<file path="src/rtl/lsu_mem_master_pkg.sv">
// -----------------------------------------------------------------------------
// lsu_pkg
// Shared types and default sizing for the load/store unit memory master.
//   size_t  : CPU access size encoding (2'b11 is not a legal size)
//   state_t : sequencing states of the memory master
//   LSU_BASE_ADDR / LSU_DEPTH_WORDS : default placement of the data window
// -----------------------------------------------------------------------------
`timescale 1ns/1ps
package lsu_pkg;

    typedef enum logic [1:0] {
        SZ_BYTE = 2'b00,
        SZ_HALF = 2'b01,
        SZ_WORD = 2'b10
    } size_t;

    typedef enum logic [1:0] {
        IDLE,
        READ,
        WRITE,
        RESP
    } state_t;

    localparam logic [31:0] LSU_BASE_ADDR   = 32'h3E0;
    localparam int unsigned LSU_DEPTH_WORDS = 128;

endpackage

</file>
<file path="src/rtl/lsu_mem_master_if.sv">
// -----------------------------------------------------------------------------
// lsu_mem_master_if
// Bundles the CPU request/response handshake and the word-wide memory port.
//   master modport : the load/store unit (drives req_ready, resp_*, WE/RE/A/WD)
//   slave  modport : the CPU + memory side (drives req_*, RD)
// req_size carries an lsu_pkg::size_t encoding; it is kept as a raw 2-bit
// vector so the illegal 2'b11 code can travel on the bus and be rejected.
// -----------------------------------------------------------------------------
`timescale 1ns/1ps
interface lsu_mem_master_if;

    logic        req_valid;
    logic        req_ready;
    logic        req_we;
    logic [1:0]  req_size;
    logic        req_unsigned;
    logic [31:0] req_addr;
    logic [31:0] req_wdata;

    logic        resp_valid;
    logic [31:0] resp_rdata;
    logic        resp_err;

    logic        WE;
    logic        RE;
    logic [31:0] A;
    logic [31:0] WD;
    logic [31:0] RD;

    modport master (
        input  req_valid, req_we, req_size, req_unsigned, req_addr, req_wdata, RD,
        output req_ready, resp_valid, resp_rdata, resp_err, WE, RE, A, WD
    );

    modport slave (
        output req_valid, req_we, req_size, req_unsigned, req_addr, req_wdata, RD,
        input  req_ready, resp_valid, resp_rdata, resp_err, WE, RE, A, WD
    );

endinterface

</file>
<file path="src/rtl/lsu_mem_master_align.sv">
// -----------------------------------------------------------------------------
// lsu_align
// Purely combinational little-endian lane handling.
//   size        in  2  access size (size_t encoding)
//   is_unsigned in  1  zero-extend loads when 1, sign-extend when 0
//   lane        in  2  byte offset within the word (addr[1:0])
//   mem_word    in  32 word read from memory
//   st_data     in  32 right-aligned store data
//   ld_data     out 32 selected lane, right-aligned and extended
//   st_word     out 32 mem_word with the addressed lane(s) replaced by st_data
// -----------------------------------------------------------------------------
`timescale 1ns/1ps
module lsu_align
    import lsu_pkg::*;
(
    input  logic [1:0]  size,
    input  logic        is_unsigned,
    input  logic [1:0]  lane,
    input  logic [31:0] mem_word,
    input  logic [31:0] st_data,
    output logic [31:0] ld_data,
    output logic [31:0] st_word
);

    logic [7:0]  byte_sel;
    logic [15:0] half_sel;

    always_comb begin
        byte_sel = mem_word[7:0];
        case (lane)
            2'd0: byte_sel = mem_word[7:0];
            2'd1: byte_sel = mem_word[15:8];
            2'd2: byte_sel = mem_word[23:16];
            2'd3: byte_sel = mem_word[31:24];
            default: byte_sel = mem_word[7:0];
        endcase
        // Halfwords are only ever issued aligned, so lane[1] picks the half.
        half_sel = lane[1] ? mem_word[31:16] : mem_word[15:0];
    end

    always_comb begin
        ld_data = mem_word;
        case (size)
            SZ_BYTE: ld_data = {{24{~is_unsigned & byte_sel[7]}}, byte_sel};
            SZ_HALF: ld_data = {{16{~is_unsigned & half_sel[15]}}, half_sel};
            default: ld_data = mem_word;
        endcase
    end

    always_comb begin
        st_word = mem_word;
        case (size)
            SZ_BYTE: begin
                case (lane)
                    2'd0: st_word = {mem_word[31:8], st_data[7:0]};
                    2'd1: st_word = {mem_word[31:16], st_data[7:0], mem_word[7:0]};
                    2'd2: st_word = {mem_word[31:24], st_data[7:0], mem_word[15:0]};
                    2'd3: st_word = {st_data[7:0], mem_word[23:0]};
                    default: st_word = mem_word;
                endcase
            end
            SZ_HALF: st_word = lane[1] ? {st_data[15:0], mem_word[15:0]}
                                       : {mem_word[31:16], st_data[15:0]};
            default: st_word = st_data;
        endcase
    end

endmodule

</file>
<file path="src/rtl/lsu_mem_master.sv">
// -----------------------------------------------------------------------------
// lsu_mem_master
// Initiator side of the data-memory port. Accepts byte/half/word loads and
// stores addressed by byte offset, drives a word-wide memory port and does
// read-modify-write for sub-word stores. One request is in flight at a time.
//   clk  in   system clock, rising edge
//   rst  in   asynchronous active-high reset
//   bus  master modport of lsu_mem_master_if:
//        req_valid/req_ready/req_we/req_size/req_unsigned/req_addr/req_wdata
//        resp_valid/resp_rdata/resp_err
//        WE/RE/A/WD (registered) and RD (combinational from A and RE)
// Sequencing: IDLE -> READ -> RESP          (load)
//             IDLE -> READ -> WRITE -> RESP (sub-word store)
//             IDLE -> WRITE -> RESP         (word store)
//             IDLE -> RESP                  (misaligned / out-of-range)
// -----------------------------------------------------------------------------
`timescale 1ns/1ps
module lsu_mem_master
    import lsu_pkg::*;
#(
    parameter logic [31:0] BASE_ADDR   = LSU_BASE_ADDR,
    parameter int unsigned DEPTH_WORDS = LSU_DEPTH_WORDS
) (
    input  logic             clk,
    input  logic             rst,
    lsu_mem_master_if.master bus
);

    localparam logic [31:0] BYTE_LIMIT = 32'(4 * DEPTH_WORDS);

    state_t      state_q, state_d;
    logic        we_q, we_d;
    logic        re_q, re_d;
    logic [31:0] a_q, a_d;
    logic [31:0] wd_q, wd_d;
    logic        resp_valid_q, resp_valid_d;
    logic        resp_err_q, resp_err_d;
    logic [31:0] resp_rdata_q, resp_rdata_d;

    // Request fields captured at acceptance.
    logic        op_we_q, op_we_d;
    logic [1:0]  op_size_q, op_size_d;
    logic        op_uns_q, op_uns_d;
    logic [1:0]  op_lane_q, op_lane_d;
    logic [31:0] op_wdata_q, op_wdata_d;

    logic        accept;
    logic        misaligned;
    logic        out_of_range;
    logic [31:0] word_addr;
    logic [31:0] ld_data;
    logic [31:0] st_word;

    assign bus.req_ready  = (state_q == IDLE) && !rst;
    assign bus.resp_valid = resp_valid_q;
    assign bus.resp_err   = resp_err_q;
    assign bus.resp_rdata = resp_rdata_q;
    assign bus.WE         = we_q;
    assign bus.RE         = re_q;
    assign bus.A          = a_q;
    assign bus.WD         = wd_q;

    assign accept       = bus.req_valid && (state_q == IDLE);
    assign out_of_range = bus.req_addr >= BYTE_LIMIT;
    assign word_addr    = BASE_ADDR + {2'b00, bus.req_addr[31:2]};

    always_comb begin
        misaligned = 1'b1;
        case (bus.req_size)
            SZ_BYTE: misaligned = 1'b0;
            SZ_HALF: misaligned = bus.req_addr[0];
            SZ_WORD: misaligned = |bus.req_addr[1:0];
            default: misaligned = 1'b1;
        endcase
    end

    // The lane logic always looks at RD; its outputs are only consumed in READ,
    // which is the only state where RE is high and RD is meaningful.
    lsu_align u_align (
        .size        (op_size_q),
        .is_unsigned (op_uns_q),
        .lane        (op_lane_q),
        .mem_word    (bus.RD),
        .st_data     (op_wdata_q),
        .ld_data     (ld_data),
        .st_word     (st_word)
    );

    always_comb begin
        state_d      = state_q;
        we_d         = 1'b0;
        re_d         = 1'b0;
        a_d          = a_q;
        wd_d         = wd_q;
        resp_valid_d = 1'b0;
        resp_err_d   = 1'b0;
        resp_rdata_d = resp_rdata_q;
        op_we_d      = op_we_q;
        op_size_d    = op_size_q;
        op_uns_d     = op_uns_q;
        op_lane_d    = op_lane_q;
        op_wdata_d   = op_wdata_q;

        case (state_q)
            IDLE: begin
                if (accept) begin
                    op_we_d    = bus.req_we;
                    op_size_d  = bus.req_size;
                    op_uns_d   = bus.req_unsigned;
                    op_lane_d  = bus.req_addr[1:0];
                    op_wdata_d = bus.req_wdata;
                    if (misaligned || out_of_range) begin
                        // Rejected requests never touch the memory port.
                        state_d      = RESP;
                        resp_valid_d = 1'b1;
                        resp_err_d   = 1'b1;
                        resp_rdata_d = 32'h0;
                    end else if (bus.req_we && (bus.req_size == SZ_WORD)) begin
                        state_d = WRITE;
                        we_d    = 1'b1;
                        a_d     = word_addr;
                        wd_d    = bus.req_wdata;
                    end else begin
                        state_d = READ;
                        re_d    = 1'b1;
                        a_d     = word_addr;
                    end
                end
            end
            READ: begin
                if (op_we_q) begin
                    state_d = WRITE;
                    we_d    = 1'b1;
                    wd_d    = st_word;
                end else begin
                    state_d      = RESP;
                    resp_valid_d = 1'b1;
                    resp_rdata_d = ld_data;
                end
            end
            WRITE: begin
                state_d      = RESP;
                resp_valid_d = 1'b1;
                resp_rdata_d = 32'h0;
            end
            RESP: begin
                state_d = IDLE;
            end
            default: begin
                state_d = IDLE;
            end
        endcase
    end

    always_ff @(posedge clk or posedge rst) begin
        if (rst) begin
            state_q      <= IDLE;
            we_q         <= 1'b0;
            re_q         <= 1'b0;
            a_q          <= BASE_ADDR;
            wd_q         <= 32'h0;
            resp_valid_q <= 1'b0;
            resp_err_q   <= 1'b0;
            resp_rdata_q <= 32'h0;
            op_we_q      <= 1'b0;
            op_size_q    <= 2'b00;
            op_uns_q     <= 1'b0;
            op_lane_q    <= 2'b00;
            op_wdata_q   <= 32'h0;
        end else begin
            state_q      <= state_d;
            we_q         <= we_d;
            re_q         <= re_d;
            a_q          <= a_d;
            wd_q         <= wd_d;
            resp_valid_q <= resp_valid_d;
            resp_err_q   <= resp_err_d;
            resp_rdata_q <= resp_rdata_d;
            op_we_q      <= op_we_d;
            op_size_q    <= op_size_d;
            op_uns_q     <= op_uns_d;
            op_lane_q    <= op_lane_d;
            op_wdata_q   <= op_wdata_d;
        end
    end

endmodule

</file>
<file path="src/flat_wrapper.sv">
// flat-port wrapper written by rule: the top's interface ports become plain ports
module lsu_mem_master_flat import lsu_pkg::*;
#(
    parameter logic [31:0] BASE_ADDR   = LSU_BASE_ADDR,
    parameter int unsigned DEPTH_WORDS = LSU_DEPTH_WORDS
)
  (clk, rst, bus_req_valid, bus_req_we, bus_req_size, bus_req_unsigned, bus_req_addr, bus_req_wdata, bus_RD, bus_req_ready, bus_resp_valid, bus_resp_rdata, bus_resp_err, bus_WE, bus_RE, bus_A, bus_WD);
  lsu_mem_master_if bus_i ();
  input  logic clk;
  input  logic rst;
  input wire logic [$bits(bus_i.req_valid)-1:0] bus_req_valid;
  input wire logic [$bits(bus_i.req_we)-1:0] bus_req_we;
  input wire logic [$bits(bus_i.req_size)-1:0] bus_req_size;
  input wire logic [$bits(bus_i.req_unsigned)-1:0] bus_req_unsigned;
  input wire logic [$bits(bus_i.req_addr)-1:0] bus_req_addr;
  input wire logic [$bits(bus_i.req_wdata)-1:0] bus_req_wdata;
  input wire logic [$bits(bus_i.RD)-1:0] bus_RD;
  output wire logic [$bits(bus_i.req_ready)-1:0] bus_req_ready;
  output wire logic [$bits(bus_i.resp_valid)-1:0] bus_resp_valid;
  output wire logic [$bits(bus_i.resp_rdata)-1:0] bus_resp_rdata;
  output wire logic [$bits(bus_i.resp_err)-1:0] bus_resp_err;
  output wire logic [$bits(bus_i.WE)-1:0] bus_WE;
  output wire logic [$bits(bus_i.RE)-1:0] bus_RE;
  output wire logic [$bits(bus_i.A)-1:0] bus_A;
  output wire logic [$bits(bus_i.WD)-1:0] bus_WD;
  assign bus_i.req_valid = bus_req_valid;
  assign bus_i.req_we = bus_req_we;
  assign bus_i.req_size = bus_req_size;
  assign bus_i.req_unsigned = bus_req_unsigned;
  assign bus_i.req_addr = bus_req_addr;
  assign bus_i.req_wdata = bus_req_wdata;
  assign bus_i.RD = bus_RD;
  assign bus_req_ready = bus_i.req_ready;
  assign bus_resp_valid = bus_i.resp_valid;
  assign bus_resp_rdata = bus_i.resp_rdata;
  assign bus_resp_err = bus_i.resp_err;
  assign bus_WE = bus_i.WE;
  assign bus_RE = bus_i.RE;
  assign bus_A = bus_i.A;
  assign bus_WD = bus_i.WD;
  lsu_mem_master #(.BASE_ADDR(BASE_ADDR), .DEPTH_WORDS(DEPTH_WORDS)) u_core (.clk(clk), .rst(rst), .bus(bus_i));
endmodule
</file>
<file path="config.mk">
export PLATFORM = asap7
export DESIGN_NAME = lsu_mem_master_flat
export DESIGN_NICKNAME = d
export VERILOG_FILES = /design/src/rtl/lsu_mem_master_pkg.sv /design/src/rtl/lsu_mem_master_if.sv /design/src/rtl/lsu_mem_master_align.sv /design/src/rtl/lsu_mem_master.sv /design/src/flat_wrapper.sv
export SDC_FILE = /design/constraint.sdc
export NUM_CORES = 1
export LEC_CHECK = 0
export BUFFER_PORTS_ARGS = -buffer_cell BUFx3_ASAP7_75t_R
export CAP_MARGIN = 15
export CORE_MARGIN = 1
export CORE_UTILIZATION = 60
export CORNER = TC
export DETAILED_ROUTE_END_ITERATION = 10
export PLACE_DENSITY = 0.87
export SYNTH_ARGS = -nofsm -noshare
export SYNTH_HDL_FRONTEND = slang
export SYNTH_SLANG_ARGS = --single-unit
export TNS_END_PERCENT = 50
</file>
<file path="constraint.sdc">
# times in ps, capacitances in fF
create_clock -name clk -period 1310 [get_ports clk]
set_input_delay 196.5 -clock clk [delete_from_list [all_inputs] [get_ports clk]]
set_output_delay 196.5 -clock clk [all_outputs]
set_load 2 [all_outputs]
</file>
==> results.sh <==
export IMPL_status="finished, final reports clean"
export IMPL_ys_async_sr_fraction=1.00
export IMPL_holdPathEnd="u_core.bus.A[8]"
export IMPL_root_buffer="BUFx4"
export IMPL_drtPass1Iterations=4
export IMPL_power_density_nw_per_um2=4730
export IMPL_required_ps=1373
export IMPL_wl_m4_um=463
export IMPL_finalCritPeriodShare=0.375
export IMPL_grt_overflow_total=0
export IMPL_wl_m3_mm=1.46
export IMPL_worstHoldPathType="reg -> reg"
export IMPL_grtUsageTotal=0.143
export IMPL_first_iter_violations=337
export IMPL_worstSetupPathType="reg -> reg"
export IMPL_n_antenna_cell=0
export IMPL_cts_made_buffers=17
export IMPL_synth_area_leader_cell="DFFASRHQNx1"
export IMPL_vias=9449
export IMPL_die_h_um=15.8
export IMPL_grt_pass1_vias=8533
export IMPL_clock_sinks=139
export IMPL_start_util=0.613
export IMPL_ys_ff_latch=139
export IMPL_drive_gt1_frac=0.458
export IMPL_r2r_setup_slack_ps=819
export IMPL_r2r_start="u_core.op_lane_q[1]"
export IMPL_hold_depth=1
export IMPL_cts_tree="done"
export IMPL_dp_hpwl_mm=2.13
export IMPL_yosysWarnings=1
export IMPL_synth_top_area_frac=0.464
export IMPL_syn2layout_area_growth_pct=23.8
export IMPL_grt_max_degree=72
export IMPL_tightest_slew_ps=245
export IMPL_port_buffers=202
export IMPL_timing_final_crit_period_ps=491
export IMPL_hold_viol=0
export IMPL_setup_viol=0
export IMPL_clock_latency_ps=85
export IMPL_cp_arrival_ps=555
export IMPL_synth_area_per_cell_um2=0.141
export IMPL_vdd_drop_max_v=0.00177
export IMPL_setup_tns_ps=0
export IMPL_cts_buffer_depth=2
export IMPL_hold_start="u_core.bus.A[8]"
export IMPL_reg2regPathDepth=6
export IMPL_whs_ps=58.7
export IMPL_die_w_um=15.8
export IMPL_ys_flop_type="DFFASRHQNx1"
export IMPL_core_um2=185
export IMPL_cp_max_fo=28
export IMPL_dp_slack_ps=790
export IMPL_worst_slack_ps=819
export IMPL_wire_per_inst_um=2.42
export IMPL_skew_ps=5.18
export IMPL_cts_htree_levels=4
export IMPL_slew_viol_final=0
export IMPL_place_gp_congestion=0.636
export IMPL_synthDistinctLibCells=35
export IMPL_layout_nets=1210
export IMPL_postSynthCellCount=807
export IMPL_cts_resized=0
export IMPL_postCtsHoldBufs=0
export IMPL_placementRows=50
export IMPL_syn_area_um2=113
export IMPL_crit_path_end_kind="flip-flop"
export IMPL_grt_pass1_wl_mm=4.49
export IMPL_rsz0062_at_grt="no"
export IMPL_maxSlewHeadroom=0.235
export IMPL_finalWirelength_mm=2.95
export IMPL_cts_setup_buffers=0
export IMPL_wl_m2_um=856
export IMPL_rr_endpoint="u_core.bus.resp_rdata[16]"
export IMPL_dieArea_um2=248
export IMPL_via_per_inst=7.75
export IMPL_num_io_pins=204
export IMPL_ys_seq_area_frac=0.464
export IMPL_synth_area_leaders="DFFASRHQNx1 46%, INVx1 5.4%, OA21x2 5.2%"
export IMPL_max_cap_violations=0
export IMPL_ant_nets=0
export IMPL_cts_clk_slew_worst_paths_ps=15
export IMPL_start_kind="flip-flop"
export IMPL_max_freq_mhz=2040
export IMPL_p_leak_nw=107
export IMPL_drcViolationCount=0
export IMPL_netlist_top_cells_count="139 x DFFASRHQNx1, 139 x INVx1, 58 x AO21x1, 58 x OA21x2, 56 x AND2x2"
critical path: stages, from the launching register on:
cell and delay (ps):
DFFASRHQNx1 128, INVx1 108, BUFx3 58, AO211x2 43
AO32x1 26, AO21x1 55, AO32x1 39
cells by family after synthesis:
| kind of cell | after synthesis | share of synthesized area |
|---|---|---|
| compound gates | 292 | 0.301 |
| buf+inv | 204 | 0.0984 |
| simple gates | 169 | 0.134 |
| flops | 139 | 0.464 |
| other cells | 2 | 0.000771 |
| xor+xnor | 1 | 0.00141 |
flip-flops by register name (all words and copies together) (netlist names):
name / flops
u_core.bus.RE: 1
u_core.state_q: 2
u_core.bus.resp_rdata: 32
u_core.bus.WD: 32
u_core.op_lane_q: 2
u_core.op_wdata_q: 32
u_core.op_size_q: 2
u_core.op_uns_q: 1
u_core.op_we_q: 1
u_core.bus.A: 31
u_core.bus.resp_err: 1
u_core.bus.resp_valid: 1
u_core.bus.WE: 1
where the power goes:
part           leakage (nW)  internal, mW  total, mW  switching, mW
sequential             22.7         0.171      0.197         0.0263
clock                  6.99        0.0679      0.119         0.0514
combinational          77.5         0.175      0.349          0.174
cell type report:
cell class              instances  area [um2]
clock buffers                  22        4.17
clock inverters                 9       0.758
fillers                       948        44.6
inverters                     139        6.12
multi-input cells             462        49.5
flip-flops and latches        139        52.7
well taps                     100        2.92
tie cells                     140        6.12
repair buffers                208        18.2
worst max-delay path by stage:
stage                        startpoint                         to  cells after the start
global route        u_core.op_lane_q[1]  u_core.bus.resp_rdata[16]                      6
CTS                 u_core.op_lane_q[1]  u_core.bus.resp_rdata[27]                      6
detailed placement        bus_req_valid          u_core.bus.WD[26]                      6
floorplan                           rst            u_core.bus.A[5]                      1
global placement          bus_req_valid          u_core.bus.WD[21]                      6
finish              u_core.op_lane_q[1]  u_core.bus.resp_rdata[16]                      6
placed cells by master (no fill, tap or decap), types with 8 or more instances in the layout:
cell / n
BUFx3: 208
DFFASRHQNx1: 139
TIEHIx1: 139
INVx1: 138
AO21x1: 58
OA21x2: 58
AND2x2: 56
OR2x2: 55
AO32x1: 42
OA211x2: 39
AO21x2: 29
BUFx10: 17
OA22x2: 15
AO221x1: 14
AO222x2: 13
NAND2x1: 12
OR4x1: 11
NOR2x1: 10
AND4x1: 9
OR3x1: 8
AOI221x1: 8
metrics by stage:
stage | cells | power, mW | cell area, um2 | util
after floorplan | 945 | 0.474 | 120 | -
after global routing | 1219 | 0.683 | 141 | 0.759
after CTS | 1219 | 0.660 | 141 | 0.759
after global placement | 1188 | 0.538 | 136 | 0.732
after detailed placement | 1188 | 0.542 | 136 | 0.732
final | 1219 | 0.665 | 141 | 0.759
metal layers:
metal	part of all wire	vias to the layer above	GRT usage
M7	0	-	0
M6	0.00034	0	0
M5	0.058	4	0.0516
M4	0.16	183	0.0394
M3	0.49	1012	0.292
M2	0.29	4987	0.321
M1	-	3263	-
(Power assumes the default switching activity.)
